--- config.mk ---
export PLATFORM = asap7
export DESIGN_NAME = pipa_moding_scheduler
export DESIGN_NICKNAME = d
export VERILOG_FILES = /design/src/rtl/agc_pipa_pkg.sv /design/src/rtl/pipa_axis_sel.sv /design/src/rtl/pipa_moding_scheduler.sv
export SDC_FILE = /design/constraint.sdc
export NUM_CORES = 1
export LEC_CHECK = 0
export ABC_AREA = 1
export BUFFER_PORTS_ARGS = -buffer_cell BUFx3_ASAP7_75t_R
export CELL_PAD_IN_SITES_DETAIL_PLACEMENT = 1
export CELL_PAD_IN_SITES_GLOBAL_PLACEMENT = 2
export CORE_MARGIN = 1
export CORE_UTILIZATION = 34
export CORNER = BC
export CTS_BUF_LIST = BUFx8_ASAP7_75t_R
export CTS_CLUSTER_SIZE = 25
export DETAILED_ROUTE_END_ITERATION = 8
export PLACE_DENSITY_LB_ADDON = 0.1
export SYNTH_ARGS = -nofsm -noshare
export SYNTH_HDL_FRONTEND = slang
export SYNTH_HIERARCHICAL = 1
export SYNTH_MINIMUM_KEEP_SIZE = 0
export SYNTH_SLANG_ARGS = --single-unit
--- constraint.sdc ---
# times in ps, capacitances in fF
create_clock -name SIM_CLK -period 155 [get_ports SIM_CLK]
set_input_delay 15.5 -clock SIM_CLK [delete_from_list [all_inputs] [get_ports SIM_CLK]]
set_output_delay 15.5 -clock SIM_CLK [all_outputs]
set_load 10 [all_outputs]
--- src/rtl/agc_pipa_pkg.sv ---
// Shared types and constants for the PIPA moding scheduler.
// Optional feature macro used by the design: PIPA_FAIL_INJECT_EN.
package agc_pipa_pkg;

    localparam int SLOTS_PER_FRAME = 6;
    localparam int NOMINAL_PLUS    = 3;

    typedef logic [2:0]        pipa_slot_t;
    typedef logic signed [2:0] pipa_delta_t;

    typedef struct packed {
        pipa_delta_t dx;
        pipa_delta_t dy;
        pipa_delta_t dz;
    } pipa_delta_set_t;

    // Limit a delta to [-3,+3]; the only out-of-range code is -4.
    function automatic pipa_delta_t clamp_delta(input pipa_delta_t d);
        return (d == 3'b100) ? 3'b101 : d;
    endfunction

    // Number of plus slots in a frame for a given delta (0..6).
    function automatic pipa_slot_t plus_count(input pipa_delta_t d);
        return pipa_slot_t'(NOMINAL_PLUS + int'(clamp_delta(d)));
    endfunction

endpackage

--- src/rtl/pipa_axis_sel.sv ---
// Per-axis p/m selector: routes the synchronized PIPDAT level to the plus or
// minus output depending on where the slot falls in the axis moding pattern.
// Optional feature macro: PIPA_FAIL_INJECT_EN (adds the fail input).
module pipa_axis_sel
    import agc_pipa_pkg::*;
(
    input  logic        clk,
    input  logic        rst_n,
    input  pipa_slot_t  slot,
    input  pipa_delta_t delta,
    input  logic        pipdat_sync,
`ifdef PIPA_FAIL_INJECT_EN
    input  logic        fail,
`endif
    output logic        pipa_p,
    output logic        pipa_m
);

    logic in_plus;
    logic fail_en;

    // Decide whether the current slot belongs to the plus part of the frame.
    always_comb begin
        in_plus = (slot < plus_count(delta));
`ifdef PIPA_FAIL_INJECT_EN
        fail_en = fail;
`else
        fail_en = 1'b0;
`endif
    end

    // Register the gated PIPDAT level onto p or m (both when failing).
    always_ff @(posedge clk) begin
        if (!rst_n) begin
            pipa_p <= 1'b0;
            pipa_m <= 1'b0;
        end else begin
            pipa_p <= pipdat_sync & (in_plus | fail_en);
            pipa_m <= pipdat_sync & (~in_plus | fail_en);
        end
    end

endmodule

--- src/rtl/pipa_moding_scheduler.sv ---
// PIPA moding scheduler: synchronizes the AGC PIPASW/PIPDAT strobes, counts
// slots and frames, and applies host-supplied per-axis deltas atomically at
// frame boundaries through a one-deep pending register.
// Optional feature macro: PIPA_FAIL_INJECT_EN (adds fail_mask input).
module pipa_moding_scheduler
    import agc_pipa_pkg::*;
#(
    parameter int FRAME_CNT_W = 16
) (
    input  logic                   SIM_CLK,
    input  logic                   SIM_RST,
    input  logic                   PIPASW,
    input  logic                   PIPDAT,
    input  logic                   cfg_valid,
    output logic                   cfg_ready,
    input  logic [2:0]             cfg_dx,
    input  logic [2:0]             cfg_dy,
    input  logic [2:0]             cfg_dz,
`ifdef PIPA_FAIL_INJECT_EN
    input  logic [2:0]             fail_mask,
`endif
    output logic                   PIPAXp,
    output logic                   PIPAXm,
    output logic                   PIPAYp,
    output logic                   PIPAYm,
    output logic                   PIPAZp,
    output logic                   PIPAZm,
    output logic [FRAME_CNT_W-1:0] frame_count,
    output logic [2:0]             slot
);

    localparam pipa_slot_t LAST_SLOT = pipa_slot_t'(SLOTS_PER_FRAME - 1);

    logic            sw_meta, sw_sync, sw_sync_d;
    logic            dat_meta, dat_sync;
    logic            sw_rise;
    logic            frame_boundary;
    logic            xfer;
    logic            pending_full;
    pipa_delta_set_t pending;
    pipa_delta_set_t active;

    assign sw_rise        = sw_sync & ~sw_sync_d;
    assign frame_boundary = sw_rise && (slot == LAST_SLOT);
    assign cfg_ready      = ~pending_full;
    assign xfer           = cfg_valid & ~pending_full;

    // Two-flop synchronizers plus one delay stage for PIPASW edge detection.
    always_ff @(posedge SIM_CLK) begin
        // NOTE: sequential state uses non-blocking assignments so every flop
        // samples the pre-edge value of its source, keeping the chain a chain.
        if (!SIM_RST) begin
            sw_meta   <= 1'b0;
            sw_sync   <= 1'b0;
            sw_sync_d <= 1'b0;
            dat_meta  <= 1'b0;
            dat_sync  <= 1'b0;
        end else begin
            sw_meta   <= PIPASW;
            sw_sync   <= sw_meta;
            sw_sync_d <= sw_sync;
            dat_meta  <= PIPDAT;
            dat_sync  <= dat_meta;
        end
    end

    // Slot and frame counters advance on each synchronized PIPASW rise.
    always_ff @(posedge SIM_CLK) begin
        if (!SIM_RST) begin
            slot        <= '0;
            frame_count <= '0;
        end else if (sw_rise) begin
            slot <= (slot == LAST_SLOT) ? '0 : slot + 3'd1;
            if (frame_boundary) begin
                frame_count <= frame_count + 1'b1;
            end
        end
    end

    // Accept one delta set into pending; promote it to active at a boundary.
    always_ff @(posedge SIM_CLK) begin
        // NOTE: the delta registers are reset too, because a reset must leave
        // the axes in legacy 3-3 moding rather than whatever was last loaded.
        if (!SIM_RST) begin
            pending_full <= 1'b0;
            pending      <= '0;
            active       <= '0;
        end else if (frame_boundary && pending_full) begin
            active       <= pending;
            pending_full <= 1'b0;
        end else if (xfer) begin
            pending      <= '{dx: cfg_dx, dy: cfg_dy, dz: cfg_dz};
            pending_full <= 1'b1;
        end
    end

    pipa_axis_sel u_axis_x (
        .clk         (SIM_CLK),
        .rst_n       (SIM_RST),
        .slot        (slot),
        .delta       (active.dx),
        .pipdat_sync (dat_sync),
`ifdef PIPA_FAIL_INJECT_EN
        .fail        (fail_mask[0]),
`endif
        .pipa_p      (PIPAXp),
        .pipa_m      (PIPAXm)
    );

    pipa_axis_sel u_axis_y (
        .clk         (SIM_CLK),
        .rst_n       (SIM_RST),
        .slot        (slot),
        .delta       (active.dy),
        .pipdat_sync (dat_sync),
`ifdef PIPA_FAIL_INJECT_EN
        .fail        (fail_mask[1]),
`endif
        .pipa_p      (PIPAYp),
        .pipa_m      (PIPAYm)
    );

    pipa_axis_sel u_axis_z (
        .clk         (SIM_CLK),
        .rst_n       (SIM_RST),
        .slot        (slot),
        .delta       (active.dz),
        .pipdat_sync (dat_sync),
`ifdef PIPA_FAIL_INJECT_EN
        .fail        (fail_mask[2]),
`endif
        .pipa_p      (PIPAZp),
        .pipa_m      (PIPAZm)
    );

endmodule
Word-level counts from Yosys, hierarchy flattened
Cells that the tools add are included.
{"block": "op_classes", "n_reduce_logical": 5, "n_mux": 4, "n_addsub": 5, "bitwise": 15, "eq_ne": 4, "n_lt_le_gt_ge": 3}
{"operator": "$add A16 B1 Y16 const B", "count": 1}
{"operator": "$eq A3 B3 Y1 const B", "count": 4}
{"operator": "$mux W3", "count": 4}
{"operator": "$add A3 B3 Y3 const A", "count": 3}
{"operator": "$lt A3 B3 Y1", "count": 3}
{"operator": "$and A1 B1 Y1", "count": 8}
{"operator": "$not A1 Y1", "count": 7}
{"operator": "$reduce_and A2 Y1", "count": 2}
{"operator": "$add A3 B1 Y3 const B", "count": 1}
{"operator": "$logic_and A1 B1 Y1", "count": 2}
{"operator": "$reduce_or A2 Y1", "count": 1}
{"block": "word_totals", "ff_bits": 49, "wordCells": 56, "output_inout_bits": 26}

Depth between registers and ports, before layout
Gate-level depths: netlist of run 1.
{"block": "depth", "word_depth": 6, "depth_mapped": 8}

Hierarchy
Netlist of run 1, hierarchy kept.
{"module": "pipa_moding_scheduler", "instances": 1, "seq_area_each_um2": 12.539, "area_each_um2": 29.743, "cells_per_inst": 236}
{"module": "pipa_axis_sel", "instances": 3, "seq_area_each_um2": 0.583, "area_each_um2": 2.260, "cells_per_inst": 20}

Worst setup path before layout of run 1
Ideal clock, no wire load.
{"block": "synth_timing", "path_kind": "register to register", "startpoint": "register pending_full", "endpoint": "register pending_full", "setup_ps": 7.0, "path_slack_ps": -37.6, "stages_incl_launch_ff": 5, "path_buffers": 1, "synth_period_minus_slack_ps": 192.6, "arrival_ps": 185.7, "path_cell_list": "DFFHQNx1 NAND2x1 BUFx2 NAND2x1 AND3x4"}
{"block": "synth_via", "elab_chain_cells": 2}
{"item": "start, declared", "line_no": "pipa_moding_scheduler.sv:39", "text": "logic pending_full;"}
{"item": "start signal, assigned", "line_no": "pipa_moding_scheduler.sv:85", "text": "pending_full <= 1'b0;"}
{"item": "start signal, assigned", "line_no": "pipa_moding_scheduler.sv:90", "text": "pending_full <= 1'b0;"}
{"item": "start signal, assigned", "line_no": "pipa_moding_scheduler.sv:93", "text": "pending_full <= 1'b1;"}
{"item": "$logic_and A1 B1 Y1 or $not A1 Y1 (tied branches)", "line_no": "pipa_moding_scheduler.sv:88, pipa_moding_scheduler.sv:46"}
{"item": "$reduce_or A2 Y1 (no line) or $and A1 B1 Y1 (tied branches)"}
Parallel ways exist; a longest one is shown, timed or not.
A chain may end at the register's enable or synchronous reset.

Worst setup path after layout of run 1
{"block": "layout_timing", "startpoint": "register slot[2]", "endpoint": "register frame_count[0]"}
{"block": "layout_via", "elab_chain_cells": 3}
{"item": "start, declared", "line_no": "pipa_moding_scheduler.sv:29", "text": "output logic [2:0] slot"}
{"item": "start signal, assigned", "line_no": "pipa_moding_scheduler.sv:73", "text": "slot <= (slot == LAST_SLOT) ? '0 : slot + 3'd1;"}
{"item": "$eq A3 B3 Y1", "line_no": "pipa_moding_scheduler.sv:44", "text": "assign frame_boundary = sw_rise && (slot == LAST_SLOT);"}
{"item": "$logic_and A1 B1 Y1", "line_no": "pipa_moding_scheduler.sv:44"}
{"item": "$reduce_and A2 Y1 (no line)"}
{"item": "end signal, assigned", "line_no": "pipa_moding_scheduler.sv:75", "text": "frame_count <= frame_count + 1'b1;"}
{"item": "end, declared", "line_no": "pipa_moding_scheduler.sv:28", "text": "output logic [FRAME_CNT_W-1:0] frame_count,"}
No other way between the ends.

==> flow_summary_export.csv, run 1 <==
group,metric,value,unit
synthesis,synth.distinct_cells,24,
final_layout,drive_above_1_share,46.9,%
routing,drc,0,
timing,slew_violations,0,
final_layout,fillerInstances,713,
synthesis,synth.area.top_cells,"DFFHQNx1, NOR2x1, NAND2x1",
routing,avgViaCountPerCell,5.20,
setup_path,path_buf_inv,1,
timing,hold_viol_final,0,
global_route,grt_pass1_wl,1110,microns
run_status,status,"finished with violations",
setup_path,crit_family,"simple AND/OR/NAND/NOR gates",
final_layout,final_cell_mix,"BUFx3, DFFHQNx1, INVx1",
setup_path,max_stage_delay,45,ps
power,pwr-share-seq,52.4,%
placement,place_congestion,0.508,
placement,dpl.hpwl,483,microns
setup_path,r2r_cells,7,
global_route,overflow,0,
setup_path,critPathKind,"register to register",
synthesis,synth-seq-cells,49,
timing,period_needed,156,ps
power,leakagePower,0.0326,uW
setup_path,worst-path-stages,7,
cts,path_clk_slew,15,ps
power,internal_power,699,uW
synthesis,synth_cells,296,
final_layout,final_common_cell,"BUFx3",
power,irDropWorstVdd,0.00581,V
floorplan,core_area,106,sq um
power,power_frac_comb,9.5,%
floorplan,std_cell_rows,38,
cts,clk_path_buf_depth,2,
timing,timing.fmax,6400,MHz
final_layout,fin_util,45.4,%
global_route,grt_pass1_vias,2449,
placement,port_buffers,39,
routing,vias,2356,
power,clock_power_share,38.1,%
final_layout,antenna_cells,0,
routing,drt_first_pass_iters,2,
setup_path,cp_max_fo,7,
global_route,track_usage,5.62,%
setup_path,crit_chain,"NOR2x2 > NAND2x2 > NOR2x2 > BUFx6f > NAND2x2 > AND2x2 > OA21x2",
setup_path,cp.required,186,ps
final_layout,regArea,14.3,sq um
run_status,violations,"negative setup slack",
final_layout,multi_input_area,19.6,sq um
worst_hold_path,min_path_cells,2,
global_route,grt_max_degree,20,
run,max-cap-violations,0,
power,p_switching,253,uW
timing,slew_headroom,72.9,%
cts,cts-root-buf,"BUFx8",
routing,wl_per_cell,1.38,microns
synthesis,netlist_area,36.5,sq um
timing,finalCritPeriodShare,101,%
timing,setup_ws,-1.29,ps
synthesis,synthesis.nets,310,
power,switching_share,26.6,%
power,total_power,952,uW
routing,drt-total-wl,623,microns
timing,skew,1.97,ps
setup_path,cp-end-kind,"register",
floorplan,start_util,34.5,%
cts,clock_latency,39,ps
floorplan,io_pins,40,
cts,cts_tree,"done",
setup_path,cp.arrival,188,ps
timing,setup_viol,1,
final_layout,nets,390,
setup_path,slowest_stage,"DFFHQNx1",
synthesis,yosys.area.top_type,"DFFHQNx1",
timing,holdWs,4.01,ps
floorplan,die_h,12.4,microns
worst_hold_path,hp-class,"primary input to register",
cts,numCtsBuffers,5,
cts,htreeDepth,2,
floorplan,dieArea,153,sq um
synthesis,yosysTopAreaCellShare,39.1,%
synthesis,ys_seq_area_share,39.1,%
timing,worstMarginPinSlew,86.7,ps
placement,dpl_cell_area,44.4,sq um
routing,ant_nets,0,
final_layout,area_growth,31.5,%
setup_path,crit_path_start_kind,"register",
final_layout,stdcell_area,48.0,sq um
floorplan,die_w,12.4,microns
synthesis,yosysWarnings,35,
timing,rsz0062_at_grt,"yes",
cts,clock_sink_count,49,
power,p_per_area,19800,mW/mm^2
routing,drtIter0Drc,32,
synthesis,avgSynthCellArea,0.123,sq um
## routing by layer
metal / GRT usage (%) / wire length (microns) / vias to the layer above
M7: 0 / 0 / -
M6: 0 / 0 / 0
M5: 1.99 / 23 / 0
M4: 2.11 / 34 / 27
M3: 10.1 / 268 / 54
M2: 13.5 / 297 / 1220
M1: - / - / 1055
## repair_timing
| action | 4_1_cts | 5_1_grt |
|---|---|---|
| setup endpoints to repair | 13 | 18 |
| hold buffers | 13 | 0 |
| resized for setup | 13 | 6 |
| pin swaps | 3 | 3 |
| hold endpoints to repair | 11 | 0 |
| setup buffers | 1 | 2 |
## power groups by stage
stage / sequential [uW] / combinational (uW) / clock (uW)
5_1_grt: 498 / 95.2 / 385
4_1_cts: 499 / 91.1 / 370
3_5_place_dp: 515 / 82.9 / 0
2_1_floorplan: 517 / 60.0 / 0
6_report: 498 / 90.3 / 363
3_3_place_gp: 515 / 82.4 / 0
## kinds of logic after synthesis
group           Yosys count  share of synthesized area, %
compound gates           54                          17.0
simple gates            119                          33.2
buf+inv                  74                          10.7
flops                    49                          39.1
## synth_stat cells (all sizes together)
library cell  number
AOI221             1
NAND3              7
NOR2              42
AO21               2
OA21              15
NOR3               6
OA211              9
BUF                7
AOI21             17
AND3               6
OR2                3
NAND2             39
AND2              16
DFFHQN            49
OAI21              8
AOI211             2
INV               67
## registers in the layout (all words and copies together), names as in the netlist, 3 cells and up
register,flops
frame_count,16
active,9
pending,9
slot,3
## path summary, 6_finish.rpt
check,from,end,slack [ps]
min,SIM_RST,dat_meta,4
max reg2reg,slot[2],frame_count[0],-1
max,slot[2],frame_count[0],-1
min reg2reg,dat_meta,dat_sync,33
## worst register-to-register path, stage by stage (launching register included)
cell and delay, ps:
DFFHQNx1 45, NOR2x2 15, NAND2x2 11, NOR2x2 16, BUFx6f 20, NAND2x2 12, AND2x2 15, OA21x2 15
## stage by stage
| stage | TNS [ps] | cells | worst slack (ps) |
|---|---|---|---|
| floorplan | -362 | 296 | -21.3 |
| global placement | -40.4 | 429 | -8.18 |
| detailed placement | -75.7 | 429 | -13.2 |
| CTS | -6.97 | 451 | -2.69 |
| global route | -66.9 | 453 | -8.11 |
| finish | -1.29 | 453 | -1.29 |
## cell type report
cell class | count | area share (%)
Inverter | 67 | 6.80
Sequential cell | 49 | 29.8
Multi-Input combinational cell | 173 | 40.8
Tap cell | 76 | 4.61
Timing Repair Buffer | 80 | 15.0
Clock buffer | 5 | 1.82
Clock inverter | 3 | 1.21
Note: power is estimated with default switching activity, not from simulation.
==> run 2: changes to the inputs <==
--- a/config.mk
+++ b/config.mk
@@ -15,7 +15,7 @@
 export CTS_BUF_LIST = BUFx8_ASAP7_75t_R
 export CTS_CLUSTER_SIZE = 25
 export DETAILED_ROUTE_END_ITERATION = 8
-export PLACE_DENSITY_LB_ADDON = 0.1
+export PLACE_DENSITY = 0.85
 export SYNTH_ARGS = -nofsm -noshare
 export SYNTH_HDL_FRONTEND = slang
 export SYNTH_HIERARCHICAL = 1
==> flow_summary_export.csv, run 2 (synthesized netlist as in run 1, its figures left out) <==
group,metric,value,unit
power,switching_share,23.4,%
timing,slew_headroom,74.9,%
setup_path,path_buf_inv,1,
timing,timing.fmax,6340,MHz
routing,drt-total-wl,606,microns
setup_path,crit_chain,"NOR2x2 > NAND2x2 > NOR2x2 > BUFx3 > NAND3x1 > AND2x2 > NOR2x1",
floorplan,io_pins,40,
cts,clock_sink_count,49,
cts,numCtsBuffers,5,
power,p_switching,218,uW
worst_hold_path,min_path_cells,3,
routing,avgViaCountPerCell,5.25,
placement,dpl.hpwl,474,microns
routing,vias,2346,
power,clock_power_share,36.7,%
timing,skew,1.84,ps
power,internal_power,712,uW
routing,wl_per_cell,1.36,microns
floorplan,dieArea,153,sq um
placement,place_congestion,0.507,
final_layout,fillerInstances,691,
power,leakagePower,0.0315,uW
cts,cts-root-buf,"BUFx8",
cts,path_clk_slew,14,ps
global_route,track_usage,5.26,%
setup_path,slowest_stage,"DFFHQNx1",
run_status,violations,"negative setup slack",
power,pwr-share-seq,53.7,%
power,power_frac_comb,9.6,%
cts,clock_latency,37,ps
run_status,status,"finished with violations",
setup_path,r2r_cells,7,
floorplan,die_h,12.4,microns
routing,ant_nets,0,
setup_path,worstReg2RegEnd,"frame_count[11]",
timing,setup_ws,-2.62,ps
run,max-cap-violations,0,
floorplan,start_util,34.5,%
timing,hold_viol_final,0,
setup_path,path_common_cell,"NOR2x2",
routing,drc,0,
final_layout,largest_register_ffs,16,
timing,rsz0062_at_grt,"yes",
global_route,grt_max_degree,27,
timing,period_needed,158,ps
worst_hold_path,min-delay-start,"PIPASW",
worst_hold_path,hold_path_end,"sw_meta",
cts,clk_path_buf_depth,2,
final_layout,drive_above_1_share,46.4,%
timing,slew_violations,0,
final_layout,area_growth,29.5,%
final_layout,nets,384,
final_layout,final_common_cell,"BUFx3",
power,p_per_area,19700,mW/mm^2
setup_path,reg2reg_slack,-3,ps
placement,dp_slack,-11.0,ps
final_layout,top_register,"frame_count",
routing,drt_first_pass_iters,3,
routing,drtIter0Drc,36,
placement,port_buffers,39,
global_route,overflow,0,
setup_path,rr_startpoint,"slot[0]",
setup_path,cp-end-kind,"register",
floorplan,core_area,106,sq um
worst_hold_path,hp-class,"primary input to register",
global_route,grt_pass1_vias,2444,
cts,cts_tree,"done",
timing,finalCritPeriodShare,102,%
setup_path,cp.required,190,ps
timing,setup_viol,2,
floorplan,die_w,12.4,microns
final_layout,final_cell_mix,"BUFx3, INVx1, DFFHQNx1",
setup_path,cp.arrival,193,ps
setup_path,critPathKind,"register to register",
final_layout,reg.largest.list,"frame_count x16, active x9, pending x9",
setup_path,cp_max_fo,5,
setup_path,crit_path_start_kind,"register",
timing,worstMarginPinSlew,80.3,ps
cts,htreeDepth,2,
power,irDropWorstVdd,0.00672,V
floorplan,std_cell_rows,38,
setup_path,max_stage_delay,46,ps
final_layout,antenna_cells,0,
power,total_power,930,uW
setup_path,crit_family,"simple AND/OR/NAND/NOR gates",
global_route,grt_pass1_wl,1040,microns
==> run 2: how the worst max path moves through the flow <==
stage              startpoint               to  slack, ps  cells after the start
5_1_grt               slot[0]  frame_count[11]         -9                      7
3_5_place_dp   frame_count[0]  frame_count[10]        -11                      6
4_1_cts               slot[0]  frame_count[15]         -2                      7
2_1_floorplan         slot[2]        active[0]        -21                      6
6_report              slot[0]  frame_count[11]         -3                      7
3_3_place_gp   frame_count[0]  frame_count[10]         -8                      6
==> run 2: power groups by stage <==
stage               clock network, uW  registers (uW)  logic, uW
CTS                               347             500       90.3
floorplan                           0             517       60.0
detailed placement                  0             515       82.6
global route                      361             500       94.1
global placement                    0             515       82.1
finish                            341             499       89.6
==> run 2: timing repair <==
item | in CTS | in global routing
pin swaps | 0 | 5
gates resized for setup | 9 | 10
endpoints found under the setup margin | 14 | 13
cloned | 0 | 1
setup buffers | 0 | 1
hold buffers | 12 | 0
hold endpoints to repair | 13 | 0
==> run 2: worst register-to-register path, stage by stage (launching register included) <==
cell	delay, ps
DFFHQNx1	46
NOR2x2	14
NAND2x2	11
NOR2x2	16
BUFx3	25
NAND3x1	19
AND2x2	17
NOR2x1	8
==> run 2: final cells by class <==
class / instances / area (sq um) / area share [%]
Clock buffer: 6 / 1.05 / 2.22
Clock inverter: 2 / 0.117 / 0.247
Inverter: 67 / 3.25 / 6.88
Multi-Input combinational cell: 173 / 19.7 / 41.7
Sequential cell: 49 / 14.3 / 30.2
Tap cell: 76 / 2.22 / 4.69
Timing Repair Buffer: 74 / 6.65 / 14.1
==> run 2: layer usage <==
metal	wire (microns)	GRT usage, %
M2	256	11.1
M3	286	10.5
M4	34	2.03
M5	29	2.07
M6	0	0
M7	0	0
==> run 2: per-stage QoR <==
step	utilization [%]	instance area [sq um]	setup TNS (ps)	cells	hold WS, ps
2_1_floorplan	-	37.2	-362	296	17.7
3_3_place_gp	41.7	44.1	-35.5	425	29.4
3_5_place_dp	41.7	44.1	-71.2	425	29.5
4_1_cts	43.9	46.4	-4.18	445	1.01
5_1_grt	44.7	47.3	-48.1	447	0.537
6_report	44.7	47.3	-3.88	447	1.70
==> run 3: changes to the inputs <==
--- a/config.mk
+++ b/config.mk
@@ -9,6 +9,7 @@
 export BUFFER_PORTS_ARGS = -buffer_cell BUFx3_ASAP7_75t_R
 export CELL_PAD_IN_SITES_DETAIL_PLACEMENT = 1
 export CELL_PAD_IN_SITES_GLOBAL_PLACEMENT = 2
+export CORE_ASPECT_RATIO = 1.25
 export CORE_MARGIN = 1
 export CORE_UTILIZATION = 34
 export CORNER = BC
==> flow_summary_export.csv, run 3 (synthesized netlist as in run 1, its figures left out) <==
group,metric,value,unit
run_status,status,"finished with violations",
run_status,violations,"negative setup slack",
routing,vias,2367,
routing,drt-total-wl,638,microns
floorplan,core_area,105,sq um
routing,drc,0,
final_layout,final_common_cell,"BUFx3",
timing,timing.fmax,6420,MHz
cts,cts_tree,"done",
global_route,grt_max_degree,25,
timing,period_needed,156,ps
final_layout,nets,387,
cts,path_clk_slew,14,ps
cts,htreeDepth,2,
routing,ant_nets,0,
timing,slew_headroom,75.3,%
final_layout,final_cell_mix,"BUFx3, INVx1, DFFHQNx1",
placement,dpl.hpwl,511,microns
floorplan,dieArea,153,sq um
setup_path,crit_chain,"NOR2x2 > NAND2x2 > NOR2x2 > BUFx6f > NAND2x2 > AND2x2 > OA21x2",
power,p_per_area,19500,mW/mm^2
setup_path,endpoint,"frame_count[3]",
setup_path,critPathKind,"register to register",
floorplan,die_w,11.3,microns
setup_path,path_buf_inv,1,
final_layout,reg.largest.list,"frame_count x16, active x9, pending x9",
setup_path,cp.arrival,187,ps
final_layout,largest_register_ffs,16,
power,leakagePower,0.0326,uW
routing,drtIter0Drc,10,
placement,place_congestion,0.511,
placement,port_buffers,39,
timing,hold_viol_final,0,
setup_path,cp-end-kind,"register",
setup_path,crit_path_start_kind,"register",
power,total_power,942,uW
setup_path,reg2reg_slack,-0.7,ps
timing,skew,1.71,ps
final_layout,top_register,"frame_count",
final_layout,area_growth,32.3,%
setup_path,critPathLaunch,"slot[2]",
cts,clk_path_buf_depth,2,
setup_path,max_stage_delay,45,ps
routing,drt_first_pass_iters,2,
global_route,track_usage,5.66,%
cts,numCtsBuffers,5,
routing,wl_per_cell,1.39,microns
setup_path,worst-path-stages,7,
floorplan,io_pins,40,
floorplan,die_h,13.6,microns
timing,worstMarginPinSlew,79.0,ps
floorplan,std_cell_rows,42,
global_route,grt_pass1_wl,1100,microns
setup_path,slowest_stage,"DFFHQNx1",
final_layout,drive_above_1_share,47.6,%
floorplan,start_util,34.9,%
setup_path,rr_startpoint,"slot[2]",
timing,setup_viol,1,
timing,finalCritPeriodShare,100,%
global_route,grt_pass1_vias,2567,
cts,clock_sink_count,49,
worst_hold_path,hp-class,"primary input to register",
timing,rsz0062_at_grt,"yes",
routing,dr_wl_m3,334,microns
routing,routed.top_layer,"M5",
cts,clock_latency,38,ps
routing,dr_wl_m4,34,microns
timing,slew_violations,0,
setup_path,cp.required,187,ps
setup_path,crit_family,"simple AND/OR/NAND/NOR gates",
setup_path,worstReg2RegEnd,"frame_count[3]",
global_route,overflow,0,
final_layout,fin_util,46.2,%
setup_path,r2r_cells,7,
power,irDropWorstVdd,0.00731,V
cts,cts-root-buf,"BUFx8",
setup_path,cp_max_fo,7,
routing,avgViaCountPerCell,5.17,
run,max-cap-violations,0,
timing,setup_ws,-0.685,ps
routing,m2Wirelength,244,microns
final_layout,antenna_cells,0,
[run 3: cell count changes in the layout (fill, tap and decap cells not counted), moves of 2 or more]
cell / change
BUFx6f: +3
BUFx3: -2
BUFx2: +2
NAND3x2: +2
NAND3x1: -2
NOR2x1: +2
NOR2x2: -2
[run 3: how the worst min path moves through the flow]
stage	startpoint	end	slack (ps)	cells after the start
floorplan	PIPDAT	dat_meta	18	1
global placement	PIPASW	sw_meta	29	2
detailed placement	PIPDAT	dat_meta	29	2
CTS	SIM_RST	slot[1]	5	3
global route	SIM_RST	slot[1]	5	3
finish	SIM_RST	slot[1]	5	3
[run 3: final cells by class]
type | count | area [sq um]
fill | 704 | 56.4
multi-input combinational | 173 | 19.9
sequential | 49 | 14.3
timing repair buffer | 77 | 7.20
inverter | 67 | 3.25
tap | 84 | 2.45
clock buffer | 6 | 1.05
clock inverter | 2 | 0.160
[run 3: through the flow]
| step | hold slack [ps] | setup WS, ps | TNS, ps | area [sq um] | std cells |
|---|---|---|---|---|---|
| detailed placement | 28.7 | -4.75 | -22.9 | 44.5 | 434 |
| finish | 5.19 | -0.685 | -0.685 | 48.3 | 458 |
| global route | 4.66 | -3.69 | -22.1 | 48.3 | 458 |
| global placement | 28.7 | -2.01 | -7.70 | 44.5 | 434 |
| floorplan | 17.7 | -21.3 | -362 | 37.2 | 296 |
| CTS | 5.20 | -1.52 | -1.84 | 47.0 | 456 |
[run 3: per-layer routing]
metal	GRT usage, %	vias up
M2	11.3	1237
M4	1.85	24
M1	-	1046
M5	2.22	0
M3	12.1	60
M7	0	-
M6	0	0
[run 3: worst reg2reg max path, stage delays in order (launching register included)]
cell and delay (ps):
DFFHQNx1 45, NOR2x2 15, NAND2x2 11, NOR2x2 17, BUFx6f 21, NAND2x2 11, AND2x2 15, OA21x2 15
[run 3: what timing repair did]
action,4_1_cts,5_1_grt
hold endpoints to repair,15,0
setup endpoints to repair,6,17
hold buffers,14,0
setup buffers,0,2
gates resized for setup,7,19
pin swaps,0,9
[run 3: where the power goes]
| group | internal, uW | switching, uW | leakage (uW) |
|---|---|---|---|
| sequential | 490 | 9.21 | 0.00811 |
| combinational | 42.1 | 49.0 | 0.0235 |
| clock | 183 | 169 | 0.00103 |
| total | 715 | 227 | 0.0326 |
